<file path="src/rtl/array_ram_clr.sv">
// array_ram_clr: single-clock RAM with byte-enable writes and a sequenced
// full-memory clear that also runs automatically after reset.
// Reads take 1 cycle (OUT_REG=0) or 2 cycles (OUT_REG=1).
// Optional feature macro: ARRAY_RAM_BYPASS_EN. When it is defined, a read
// to the address being written in the same cycle returns the merged word.
// When it is not defined, that read returns the old stored word.
module array_ram_clr #(
  parameter int WIDTH   = 16,
  parameter int DEPTH   = 16,
  parameter int ADDR    = 4,
  parameter int OUT_REG = 0
) (
  input  logic               clk,
  input  logic               rst_n,
  input  logic               clr_req,
  output logic               clr_busy,
  input  logic               write_en,
  input  logic [ADDR-1:0]    write_addr,
  input  logic [WIDTH-1:0]   write_data,
  input  logic [WIDTH/8-1:0] write_be,
  input  logic               read_en,
  input  logic [ADDR-1:0]    read_addr,
  output logic [WIDTH-1:0]   read_data,
  output logic               read_valid
);

  localparam int NB = WIDTH / 8;
  localparam logic [ADDR-1:0] LAST_CNT = ADDR'(DEPTH - 1);
  localparam logic [ADDR:0]   DEPTH_X  = (ADDR + 1)'(DEPTH);

  typedef enum logic {
    IDLE  = 1'b0,
    CLEAR = 1'b1
  } state_e;

  state_e          state_q, state_d;
  logic [ADDR-1:0] cnt_q, cnt_d;

  logic [WIDTH-1:0] mem [DEPTH];

  logic             in_idle;
  logic             wr_in_range;
  logic             rd_in_range;
  logic             wr_ok;
  logic             rd_fire;
  logic [WIDTH-1:0] rd_word;
  logic [WIDTH-1:0] rd_mem;

  logic             rd_valid1_q;
  logic [WIDTH-1:0] rd_data1_q;

  // Accesses are honoured only in IDLE. An out-of-range address is never used to index the array.
  assign in_idle     = (state_q == IDLE);
  assign wr_in_range = ({1'b0, write_addr} < DEPTH_X);
  assign rd_in_range = ({1'b0, read_addr} < DEPTH_X);
  assign wr_ok       = in_idle && write_en && wr_in_range;
  assign rd_fire     = in_idle && read_en;
  assign clr_busy    = (state_q == CLEAR);

  // State and clear counter. Reset parks the FSM in CLEAR at word 0, so a full clear follows reset.
  always_ff @(posedge clk or negedge rst_n) begin
    if (!rst_n) begin
      state_q <= CLEAR;
      cnt_q   <= '0;
    end else begin
      state_q <= state_d;
      cnt_q   <= cnt_d;
    end
  end

  // Next state. A clear request is ignored while a clear is already running.
  always_comb begin
    state_d = state_q;
    cnt_d   = cnt_q;
    unique case (state_q)
      IDLE: begin
        if (clr_req) begin
          state_d = CLEAR;
          cnt_d   = '0;
        end
      end
      CLEAR: begin
        if (cnt_q == LAST_CNT) begin
          state_d = IDLE;
          cnt_d   = '0;
        end else begin
          cnt_d = cnt_q + 1'b1;
        end
      end
      default: begin
        state_d = CLEAR;
        cnt_d   = '0;
      end
    endcase
  end

  // Memory array, which has no reset. The clear sequence zeroes one word per cycle. Outside a clear, byte-enabled writes update the array.
  always_ff @(posedge clk) begin
    if (state_q == CLEAR) begin
      mem[cnt_q] <= '0;
    end else if (wr_ok) begin
      for (int k = 0; k < NB; k++) begin
        if (write_be[k]) begin
          mem[write_addr][8*k +: 8] <= write_data[8*k +: 8];
        end
      end
    end
  end

  // Stored word at the read address. An out-of-range read returns zero.
  always_comb begin
    rd_word = '0;
    if (rd_in_range) begin
      rd_word = mem[read_addr];
    end
  end

  // Read-during-write selection for a same-cycle access to the same address.
  always_comb begin
    rd_mem = rd_word;
`ifdef ARRAY_RAM_BYPASS_EN
    if (wr_ok && (write_addr == read_addr)) begin
      for (int k = 0; k < NB; k++) begin
        if (write_be[k]) begin
          rd_mem[8*k +: 8] = write_data[8*k +: 8];
        end
      end
    end
`endif
  end

  // First read stage. The data register updates only on a read, so the output holds between reads.
  always_ff @(posedge clk or negedge rst_n) begin
    if (!rst_n) begin
      rd_valid1_q <= 1'b0;
      rd_data1_q  <= '0;
    end else begin
      rd_valid1_q <= rd_fire;
      if (rd_fire) begin
        rd_data1_q <= rd_mem;
      end
    end
  end

  generate
    if (OUT_REG == 0) begin : g_lat1
      assign read_data  = rd_data1_q;
      assign read_valid = rd_valid1_q;
    end else begin : g_lat2
      logic             rd_valid2_q;
      logic [WIDTH-1:0] rd_data2_q;

      // Optional output register. Reset flushes it, so an in-flight read never appears after reset.
      always_ff @(posedge clk or negedge rst_n) begin
        if (!rst_n) begin
          rd_valid2_q <= 1'b0;
          rd_data2_q  <= '0;
        end else begin
          rd_valid2_q <= rd_valid1_q;
          if (rd_valid1_q) begin
            rd_data2_q <= rd_data1_q;
          end
        end
      end

      assign read_data  = rd_data2_q;
      assign read_valid = rd_valid2_q;
    end
  endgenerate

endmodule
</file>
<file path="config.mk">
export PLATFORM = ihp-sg13g2
export DESIGN_NAME = array_ram_clr
export DESIGN_NICKNAME = d
export VERILOG_FILES = /design/src/rtl/array_ram_clr.sv
export SDC_FILE = /design/constraint.sdc
export NUM_CORES = 1
export LEC_CHECK = 0
export BUFFER_PORTS_ARGS = -buffer_cell sg13g2_buf_1
export CAP_MARGIN = 20
export CORE_ASPECT_RATIO = 0.8
export CORE_MARGIN = 20
export CORE_UTILIZATION = 35
export CTS_CLUSTER_SIZE = 7
export DETAILED_ROUTE_END_ITERATION = 6
export GPL_ROUTABILITY_DRIVEN = 0
export SLEW_MARGIN = 0
export SYNTH_ARGS = -nofsm -noshare
export SYNTH_HDL_FRONTEND = slang
export SYNTH_SLANG_ARGS = --single-unit
</file>
<file path="constraint.sdc">
create_clock -name clk -period 2.11 [get_ports clk]
set_input_delay 0.422 -clock clk [delete_from_list [all_inputs] [get_ports clk]]
set_output_delay 0.422 -clock clk [all_outputs]
set_load 0.01 [all_outputs]
</file>
==> flow_summary_export.csv, run 1 <==
group,metric,value,unit
floorplanning,die_x,333,µm
timing,setup_ws,0.378,ns
worst_setup_path,cp-start-kind,"input pin",
synthesis,yosysTopAreaCellShare,56.6,%
layout,nNetsFinal,1476,
power,switching_share,19.8,%
worst_setup_path,cp_slowest_stage_delay,0.32,ns
layout,syn_to_final_growth,18.2,%
worst_setup_path,worst_path_max_delay_cell,"buf_1",
floorplanning,start_util,35.6,%
synthesis,synth_area,24000,µm²
synthesis,synth_area_leaders,"dfrbpq_1 (57%), mux2_1 (21%), mux4_1 (3.5%)",
detailed_routing,drt_iter0_markers,331,
detailed_routing,dr.pass1.iters,4,
global_route,grt_start_max_net_pins,9,
detailed_routing,drt_wl_total,44.3,mm
timing,fanout_violations,0,
status,outcome,"finished clean",
detailed_routing,route.metal3.wl,22.1,mm
power,internal_power,0.0131,W
timing,tightest_slew,0.471,ns
worst_setup_path,crit_fanout,8,
floorplanning,io_pins,49,
timing,rsz0062_at_grt,"false",
detailed_routing,wl_metal2,21.6,mm
global_route,grt_pass1_vias,9519,
detailed_routing,vias,8404,
layout,fillers,3909,
worst_setup_path,r2r_setup_slack,0.44,ns
clocking,postCtsSetupBuffers,0,
clocking,cts_max_level,3,
clocking,clk_pin_slew,0.02,ns
placement,portBuffers,48,
worst_hold_path,hold_path.class,"flip-flop to flip-flop",
timing,period_needed,1.73,ns
clocking,cts_sinks,278,
clocking,cts_tree,"built",
layout,stdcell_count,1444,
detailed_routing,vias_per_cell,5.82,
worst_setup_path,cpLargestDelayFamily,"buffers and inverters",
clocking,numCtsBuffers,49,
synthesis,synthDistinctLibCells,29,
worst_setup_path,crit_type,"input pin to flip-flop",
power,peakVddDrop,0.0105,V
synthesis,synth_top_cell_by_area,"dfrbpq_1",
timing,final_max_slew_viol_count,0,
worst_setup_path,crit_path_frequent_cell,"buf_1",
worst_setup_path,setup.worst_path.end_class,"flip-flop",
worst_setup_path,cp.arrival,1.87,ns
timing,slew_headroom,81.2,%
clocking,cts_root_buf,"buf_16",
detailed_routing,highest_layer,"Metal4",
power,pwr-share-seq,53.5,%
floorplanning,fp.dieH,274,µm
synthesis,yosysWarnings,1,
timing,skew,0.00481,ns
placement,placed_area,26200,µm²
detailed_routing,post_drt_wl_per_cell,30.7,µm
run,drv_cap,0,
placement,dp.cells,1394,
timing,finalSetupViolCount,0,
detailed_routing,dr_wl_metal4,577,µm
clocking,clock_path_buffers,3,
worst_setup_path,crit_buf_inv,4,
floorplanning,n_tap_cell,0,
global_route,antenna_found_initial,0,
power,combPwrFrac,15.9,%
power,clkPwrFrac,30.6,%
worst_setup_path,worst-endpoint-required,2.25,ns
synthesis,ys_ff_latch,278,
detailed_routing,drc_errors,0,
timing,fin_crit_sh,82.1,%
layout,antenna_cells,0,
floorplanning,core_area,67500,µm²
power,p_leak,2630,nW
timing,whs,0.306,ns
global_route,grtUsageTotal,6.30,%
timing,finalSetupTns,0,ns
floorplanning,fp-row-count,61,
detailed_routing,ant_nets,0,
layout,fin_area,28400,µm²
timing,max_freq,577,MHz
layout,mostFrequentLayoutCells,"mux2_1 (278), dfrbpq_1 (278), tiehi (256)",
clocking,cts_resized,0,
placement,post-place-ws,0.0618,ns
timing,hold_viol_final,0,
floorplanning,die_area,91400,µm²
global_route,grt_pass1_wl,67.5,mm
global_route,overflow,0,
placement,dp_hpwl,33.6,mm
layout,drive_above_1_share,6.37,%
power,switching_power,0.00324,W
synthesis,avgSynthCellArea,22.4,µm²
clocking,clk_latency,0.26,ns
clocking,cts_hold_buf,0,
synthesis,yosysSeqAreaShare,56.6,%
synthesis,postSynthCellCount,1074,
power,p_per_area,576,nW/µm²
worst_setup_path,path_cells,"buf_1 -> nor2_2 -> buf_1 -> nor2_1 -> buf_1 -> and2_1 -> buf_1 -> mux2_1",
worst min-delay path, stage by stage, from the launching register on:
cell and delay (ns):
dfrbpq_1 0.18, inv_1 0.03, a22oi_1 0.06
sequential cells by signal (all words and copies together), names as in the netlist:
register / count
mem: 256
read_data: 16
cnt_q: 4
clr_busy: 1
read_valid: 1
layout make-up:
type | instances | area, µm² | area share [%]
Sequential cell | 278 | 13600 | 47.9
Multi-Input combinational cell | 654 | 9180 | 32.3
Clock buffer | 49 | 2220 | 7.82
Tie cell | 256 | 1860 | 6.53
Timing Repair Buffer | 179 | 1400 | 4.94
Inverter | 27 | 147 | 0.517
Clock inverter | 1 | 7.26 | 0.0255
power groups by stage:
| stage | Clock, W | Sequential, W | Combinational, W |
|---|---|---|---|
| after global routing | 0.00524 | 0.00883 | 0.00284 |
| after CTS | 0.00504 | 0.00877 | 0.00263 |
| after global placement | 0 | 0.00880 | 0.00258 |
| final | 0.00502 | 0.00876 | 0.00260 |
| after floorplan | 0 | 0.00869 | 0.00209 |
| after detailed placement | 0 | 0.00882 | 0.00261 |
stage by stage:
step / util (%) / total power, W
after floorplan: - / 0.0108
final: 42.1 / 0.0164
after detailed placement: 38.8 / 0.0114
after CTS: 42.1 / 0.0164
after global routing: 42.1 / 0.0169
after global placement: 38.8 / 0.0114
logic make-up (layout without fill, tap and decap cells):
kind of cell | after synthesis | count (layout) | synth area share [%]
AO/OA/AOI/OAI | 141 | 141 | 5.99
XOR/XNOR | 2 | 2 | 0.121
buffers and inverters | 141 | 256 | 5.18
flip-flops | 278 | 278 | 56.6
multiplexers | 300 | 300 | 24.5
other | 1 | 256 | 0.0302
AND/OR/NAND/NOR | 211 | 211 | 7.58
synthesized netlist by cell type:
library cell / instances
a21o_1: 4
a21oi_1: 18
a221oi_1: 15
a22oi_1: 36
and2_1: 20
buf_1: 63
buf_16: 1
buf_2: 32
buf_4: 13
buf_8: 5
dfrbpq_1: 278
inv_1: 27
mux2_1: 278
mux4_1: 22
nand2_1: 56
nand2_2: 5
nand2b_1: 63
nand3_1: 25
nand3b_1: 1
nand4_1: 12
nor2_1: 20
nor2_2: 1
nor2b_1: 5
o21ai_1: 68
or2_1: 1
or4_1: 2
tiehi: 1
xnor2_1: 1
xor2_1: 1
layer usage:
| metal | global-route usage (%) | up-vias |
|---|---|---|
| Metal3 | 11.7 | 74 |
| Metal2 | 13.6 | 3815 |
| Metal1 | - | 4515 |
| Metal5 | 0 | - |
| Metal4 | 0 | 0 |
path summary, 6_finish.rpt:
path,start,endpoint,cells past startpoint
min in group asynchronous,rst_n,read_data[3]$_DFFE_PN0P_,1
min,read_data[9]$_DFFE_PN0P_,read_data[9]$_DFFE_PN0P_,2
max reg2reg,clr_busy$_DFF_PN1_,mem[12][11]$_DFFE_PP_,7
min reg2reg,read_data[9]$_DFFE_PN0P_,read_data[9]$_DFFE_PN0P_,2
max,write_be[1],mem[12][6]$_DFFE_PP_,8
max in group asynchronous,rst_n,cnt_q[1]$_DFFE_PN0P_,3
No activity file was read; power rests on OpenSTA's default activity.
==> inputs of run 2 (changes only) <==
Clock period 2.11 ns to 1.7 ns, I/O delays scaled along.
==> flow_summary_export.csv, run 2 (synthesis gave the netlist of run 1 again) <==
group,metric,value,unit
floorplanning,fp.dieH,274,µm
layout,drive_above_1_share,8.67,%
timing,period_needed,1.47,ns
floorplanning,core_area,67500,µm²
worst_setup_path,r2r-start,"clr_busy$_DFF_PN1_",
worst_setup_path,crit_fanout,8,
power,pwr-share-seq,53.0,%
clocking,postCtsSetupBuffers,0,
global_route,grt_pass1_vias,9340,
timing,finalSetupViolCount,0,
detailed_routing,dr.pass1.iters,4,
clocking,clk_pin_slew,0.02,ns
clocking,cts_root_buf,"buf_16",
layout,antenna_cells,0,
placement,placed_area,26700,µm²
global_route,grt_start_max_net_pins,9,
layout,mostFrequentLayoutCells,"mux2_1 (278), dfrbpq_1 (278), tiehi (256)",
power,switching_power,0.00402,W
floorplanning,io_pins,49,
timing,fanout_violations,0,
layout,fillers,3891,
floorplanning,start_util,35.6,%
clocking,cts_resized,0,
detailed_routing,ant_nets,0,
layout,nNetsFinal,1496,
worst_setup_path,r2r_setup_slack,0.23,ns
power,clkPwrFrac,30.2,%
run,drv_cap,0,
timing,final_max_slew_viol_count,0,
worst_setup_path,crit_buf_inv,2,
worst_setup_path,crit_path_frequent_cell,"buf_2",
timing,skew,0.00656,ns
worst_setup_path,crit_start,"clr_busy$_DFF_PN1_",
floorplanning,die_x,333,µm
clocking,cts_sinks,278,
power,internal_power,0.0165,W
power,peakVddDrop,0.0101,V
layout,fin_area,28900,µm²
floorplanning,n_tap_cell,0,
global_route,grt_pass1_wl,66.7,mm
detailed_routing,post_drt_wl_per_cell,29.8,µm
status,outcome,"finished clean",
clocking,cts_max_level,3,
worst_setup_path,worst_path_max_delay_cell,"nor2_1",
worst_hold_path,hold_path.class,"flip-flop to flip-flop",
power,p_total,0.0205,W
placement,dp.cells,1414,
timing,tightest_slew,0.299,ns
timing,rsz0062_at_grt,"false",
detailed_routing,drt_wl_total,43.6,mm
worst_setup_path,cp-start-kind,"flip-flop",
power,p_leak,2610,nW
layout,finish.utilization,42.8,%
worst_hold_path,hp-start,"read_data[13]$_DFFE_PN0P_",
clocking,cts_hold_buf,0,
clocking,numCtsBuffers,49,
placement,portBuffers,48,
power,p_per_area,710,nW/µm²
global_route,grtUsageTotal,6.18,%
global_route,antenna_found_initial,0,
placement,dp_hpwl,33.3,mm
worst_setup_path,setup.worst_path.end_class,"flip-flop",
worst_setup_path,cpLargestDelayFamily,"simple AND/OR/NAND/NOR gates",
layout,largest_reg_flops,256,
global_route,overflow,0,
detailed_routing,vias,8534,
floorplanning,fp-row-count,61,
timing,slew_headroom,88.1,%
timing,max_freq,678,MHz
worst_setup_path,cp.arrival,1.61,ns
clocking,clk_latency,0.26,ns
layout,stdcell_count,1464,
worst_setup_path,worst-endpoint-required,1.84,ns
layout,regMostFlops,"mem",
power,switching_share,19.6,%
worst_setup_path,path_cells,"nand2_2 -> nor2_1 -> buf_2 -> and2_1 -> buf_2 -> mux2_1",
clocking,clock_path_buffers,3,
timing,finalSetupTns,0,ns
clocking,cts_tree,"built",
detailed_routing,drt_iter0_markers,328,
detailed_routing,drc_errors,0,
detailed_routing,vias_per_cell,5.83,
worst_setup_path,cp_slowest_stage_delay,0.27,ns
layout,syn_to_final_growth,20.1,%
power,combPwrFrac,16.8,%
timing,fin_crit_sh,86.7,%
timing,hold_viol_final,0,
floorplanning,die_area,91400,µm²
worst_setup_path,crit_type,"flip-flop to flip-flop",
==> run 2: changes by cell type in the layout (fill, tap and decap cells not counted), sizes merged <==
cell / delta
buf: +20
==> run 2: metrics by stage <==
step                      hold slack, ns  worst slack (ns)
final                              0.297             0.226
after CTS                          0.278             0.160
after global placement             0.288           0.00850
after detailed placement           0.294           -0.0337
after floorplan                    0.297             0.276
after global routing               0.295            0.0467
==> run 2: final timing paths <==
check,to,cells after the start
min reg2reg,read_data[13]$_DFFE_PN0P_,2
max,mem[8][10]$_DFFE_PP_,6
min,read_data[13]$_DFFE_PN0P_,2
max in group asynchronous,read_data[14]$_DFFE_PN0P_,2
min in group asynchronous,read_data[4]$_DFFE_PN0P_,1
max reg2reg,mem[8][10]$_DFFE_PP_,6
==> run 2: worst min-delay path: cells and delay by family (launching register included) <==
family          cells  cell delay, ns
compound gates      1            0.05
flops               1            0.17
buf+inv             1            0.03
==> run 2: area by class of cell <==
type	count	area, µm²	area share [%]
Multi-Input combinational cell	654	9180	31.8
Clock inverter	1	7.26	0.0251
Sequential cell	278	13600	47.1
Tie cell	256	1860	6.43
Timing Repair Buffer	199	1860	6.44
Clock buffer	49	2220	7.69
Inverter	27	147	0.509
==> run 2: power groups by stage <==
| stage | registers (W) | clock network (W) | logic, W |
|---|---|---|---|
| floorplan | 0.0108 | 0 | 0.00260 |
| global placement | 0.0109 | 0 | 0.00341 |
| detailed placement | 0.0110 | 0 | 0.00343 |
| CTS | 0.0109 | 0.00624 | 0.00346 |
| global route | 0.0110 | 0.00648 | 0.00372 |
| finish | 0.0109 | 0.00619 | 0.00344 |
==> run 2: per-layer routing <==
| metal | vias up | wire length, µm | part of all wire, % | track usage [%] |
|---|---|---|---|---|
| Metal1 | 4558 | - | - | - |
| Metal2 | 3893 | 21200 | 49 | 13.6 |
| Metal3 | 81 | 21800 | 50 | 11.3 |
| Metal4 | 2 | 506 | 1.2 | 0 |
| Metal5 | - | 87 | 0.20 | 0.0482 |
==> inputs of run 3 (changes only) <==
Settings changed: CORE_UTILIZATION 35 to 40.
==> flow_summary_export.csv, run 3 (synthesis gave the netlist of run 1 again) <==
group,metric,value,unit
worst_hold_path,hp-start,"clr_req",
worst_setup_path,cpLargestDelayFamily,"compound AO/OA/AOI/OAI gates",
layout,syn_to_final_growth,19.1,%
detailed_routing,ant_nets,0,
power,internal_power,0.0161,W
layout,nNetsFinal,1498,
power,pwr-share-seq,54.2,%
power,p_per_area,699,nW/µm²
power,peakVddDrop,0.0151,V
layout,stdcell_count,1466,
layout,finish.utilization,48.6,%
detailed_routing,dr.pass1.iters,4,
placement,post-place-ws,-0.0752,ns
run,drv_cap,0,
timing,rsz0062_at_grt,"false",
layout,multi_input_area,9180,µm²
clocking,clk_latency,0.31,ns
clocking,clk_pin_slew,0.03,ns
timing,period_needed,1.48,ns
layout,antenna_cells,0,
worst_setup_path,crit_buf_inv,2,
worst_setup_path,r2r-end,"mem[9][9]$_DFFE_PP_",
worst_setup_path,path_depth,7,
layout,regArea,13600,µm²
worst_setup_path,path_cells,"nand2_2 -> buf_1 -> o21ai_1 -> a221oi_1 -> nand2_1 -> buf_2 -> mux2_1",
detailed_routing,post_drt_wl_per_cell,29.8,µm
placement,dp.cells,1416,
timing,fanout_violations,0,
worst_setup_path,cp.arrival,1.66,ns
timing,max_freq,676,MHz
timing,final_max_slew_viol_count,0,
floorplanning,die_area,81500,µm²
detailed_routing,route.metal3.wl,21.7,mm
worst_setup_path,crit_fanout,8,
detailed_routing,drc_errors,0,
detailed_routing,wl_metal2,21.5,mm
placement,portBuffers,48,
placement,dp_hpwl,32.8,mm
timing,skew,0.0101,ns
clocking,postCtsSetupBuffers,0,
worst_setup_path,cp_slowest_stage_delay,0.35,ns
worst_setup_path,crit_type,"flip-flop to flip-flop",
floorplanning,fp-row-count,57,
detailed_routing,vias_per_cell,5.75,
worst_setup_path,r2r-start,"clr_busy$_DFF_PN1_",
worst_hold_path,min_to,"cnt_q[2]$_DFFE_PN0P_",
floorplanning,start_util,40.8,%
power,p_leak,2080,nW
layout,fillers,3216,
detailed_routing,drt_iter0_markers,308,
power,clkPwrFrac,28.8,%
worst_setup_path,ff2ff_path_depth,7,
clocking,numCtsBuffers,49,
worst_setup_path,r2r_setup_slack,0.22,ns
worst_setup_path,setup.worst_path.end_class,"flip-flop",
floorplanning,fp.dieH,259,µm
global_route,grt_pass1_wl,66.6,mm
floorplanning,core_area,58900,µm²
timing,whs,0.247,ns
layout,drive_above_1_share,8.59,%
detailed_routing,vias,8435,
worst_setup_path,cp-start-kind,"flip-flop",
power,switching_share,19.8,%
global_route,overflow,0,
timing,fin_crit_sh,87.0,%
clocking,cts_tree,"built",
timing,finalSetupViolCount,0,
floorplanning,n_tap_cell,0,
power,combPwrFrac,16.9,%
timing,setup_ws,0.220,ns
timing,slew_headroom,85.4,%
floorplanning,die_x,314,µm
clocking,clock_path_buffers,3,
detailed_routing,dr_wl_metal4,393,µm
worst_hold_path,hold_path.class,"input pin to flip-flop",
global_route,grt_pass1_vias,9333,
layout,largest_reg_flops,256,
clocking,cts_root_buf,"buf_8",
global_route,antenna_found_initial,0,
clocking,cts_sinks,278,
timing,hold_viol_final,0,
global_route,grt_start_max_net_pins,9,
worst_hold_path,whs_path_depth,3,
timing,tightest_slew,0.365,ns
power,switching_power,0.00397,W
global_route,grtUsageTotal,6.98,%
floorplanning,io_pins,49,
status,outcome,"finished clean",
worst_setup_path,worst_path_max_delay_cell,"a221oi_1",
worst_setup_path,worst-endpoint-required,1.88,ns
layout,mostFrequentLayoutCells,"mux2_1 (278), dfrbpq_1 (278), tiehi (256)",
clocking,cts_max_level,3,
layout,regMostFlops,"mem",
detailed_routing,drt_wl_total,43.7,mm
power,p_total,0.0200,W
run 3: power by group through the flow:
stage | Combinational, W | Clock [W] | Sequential [W]
final | 0.00340 | 0.00577 | 0.0109
after global routing | 0.00369 | 0.00605 | 0.0110
after CTS | 0.00342 | 0.00581 | 0.0109
after detailed placement | 0.00340 | 0 | 0.0110
after global placement | 0.00337 | 0 | 0.0109
after floorplan | 0.00260 | 0 | 0.0108
run 3: final cells by class:
class                      instances  share of cell area [%]
sequential                       278                    47.5
multi-input combinational        654                    32.0
clock buffer                      49                    7.07
tie                              256                    6.48
timing repair buffer             201                    6.34
inverter                          27                   0.513
clock inverter                     1                  0.0253
run 3: worst max-delay path by stage:
stage | end | slack (ns) | startpoint
after floorplan | mem[0][11]$_DFFE_PP_ | 0.28 | write_en
after global placement | mem[8][12]$_DFFE_PP_ | -0.03 | write_be[1]
after detailed placement | mem[15][11]$_DFFE_PP_ | -0.08 | write_be[1]
after CTS | mem[15][11]$_DFFE_PP_ | 0.09 | clr_busy$_DFF_PN1_
after global routing | mem[9][9]$_DFFE_PP_ | 0.09 | clr_busy$_DFF_PN1_
final | mem[9][9]$_DFFE_PP_ | 0.22 | clr_busy$_DFF_PN1_
run 3: timing repair:
item / in CTS / in global routing
setup endpoints to repair: 0 / 37
resized for setup: 0 / 1
hold buffers: 0 / 0
run 3: worst reg2reg max path, stage by stage, from the launching register on:
cell and delay (ns):
dfrbpq_1 0.22, nand2_2 0.09, buf_1 0.15, o21ai_1 0.12
a221oi_1 0.35, nand2_1 0.12, buf_2 0.16, mux2_1 0.16
run 3: per-layer routing:
layer	vias up	share of wire [%]	track usage (%)
Metal2	3791	49	15.2
Metal4	2	0.90	0
Metal1	4561	-	-
Metal3	81	50	12.9
Metal5	-	0.0092	0
run 3: through the flow:
stage	setup TNS, ns	cell area [µm²]
2_1_floorplan	0	25900
3_3_place_gp	-0.293	26600
3_5_place_dp	-3.61	26600
4_1_cts	0	28600
5_1_grt	0	28700
6_report	0	28700
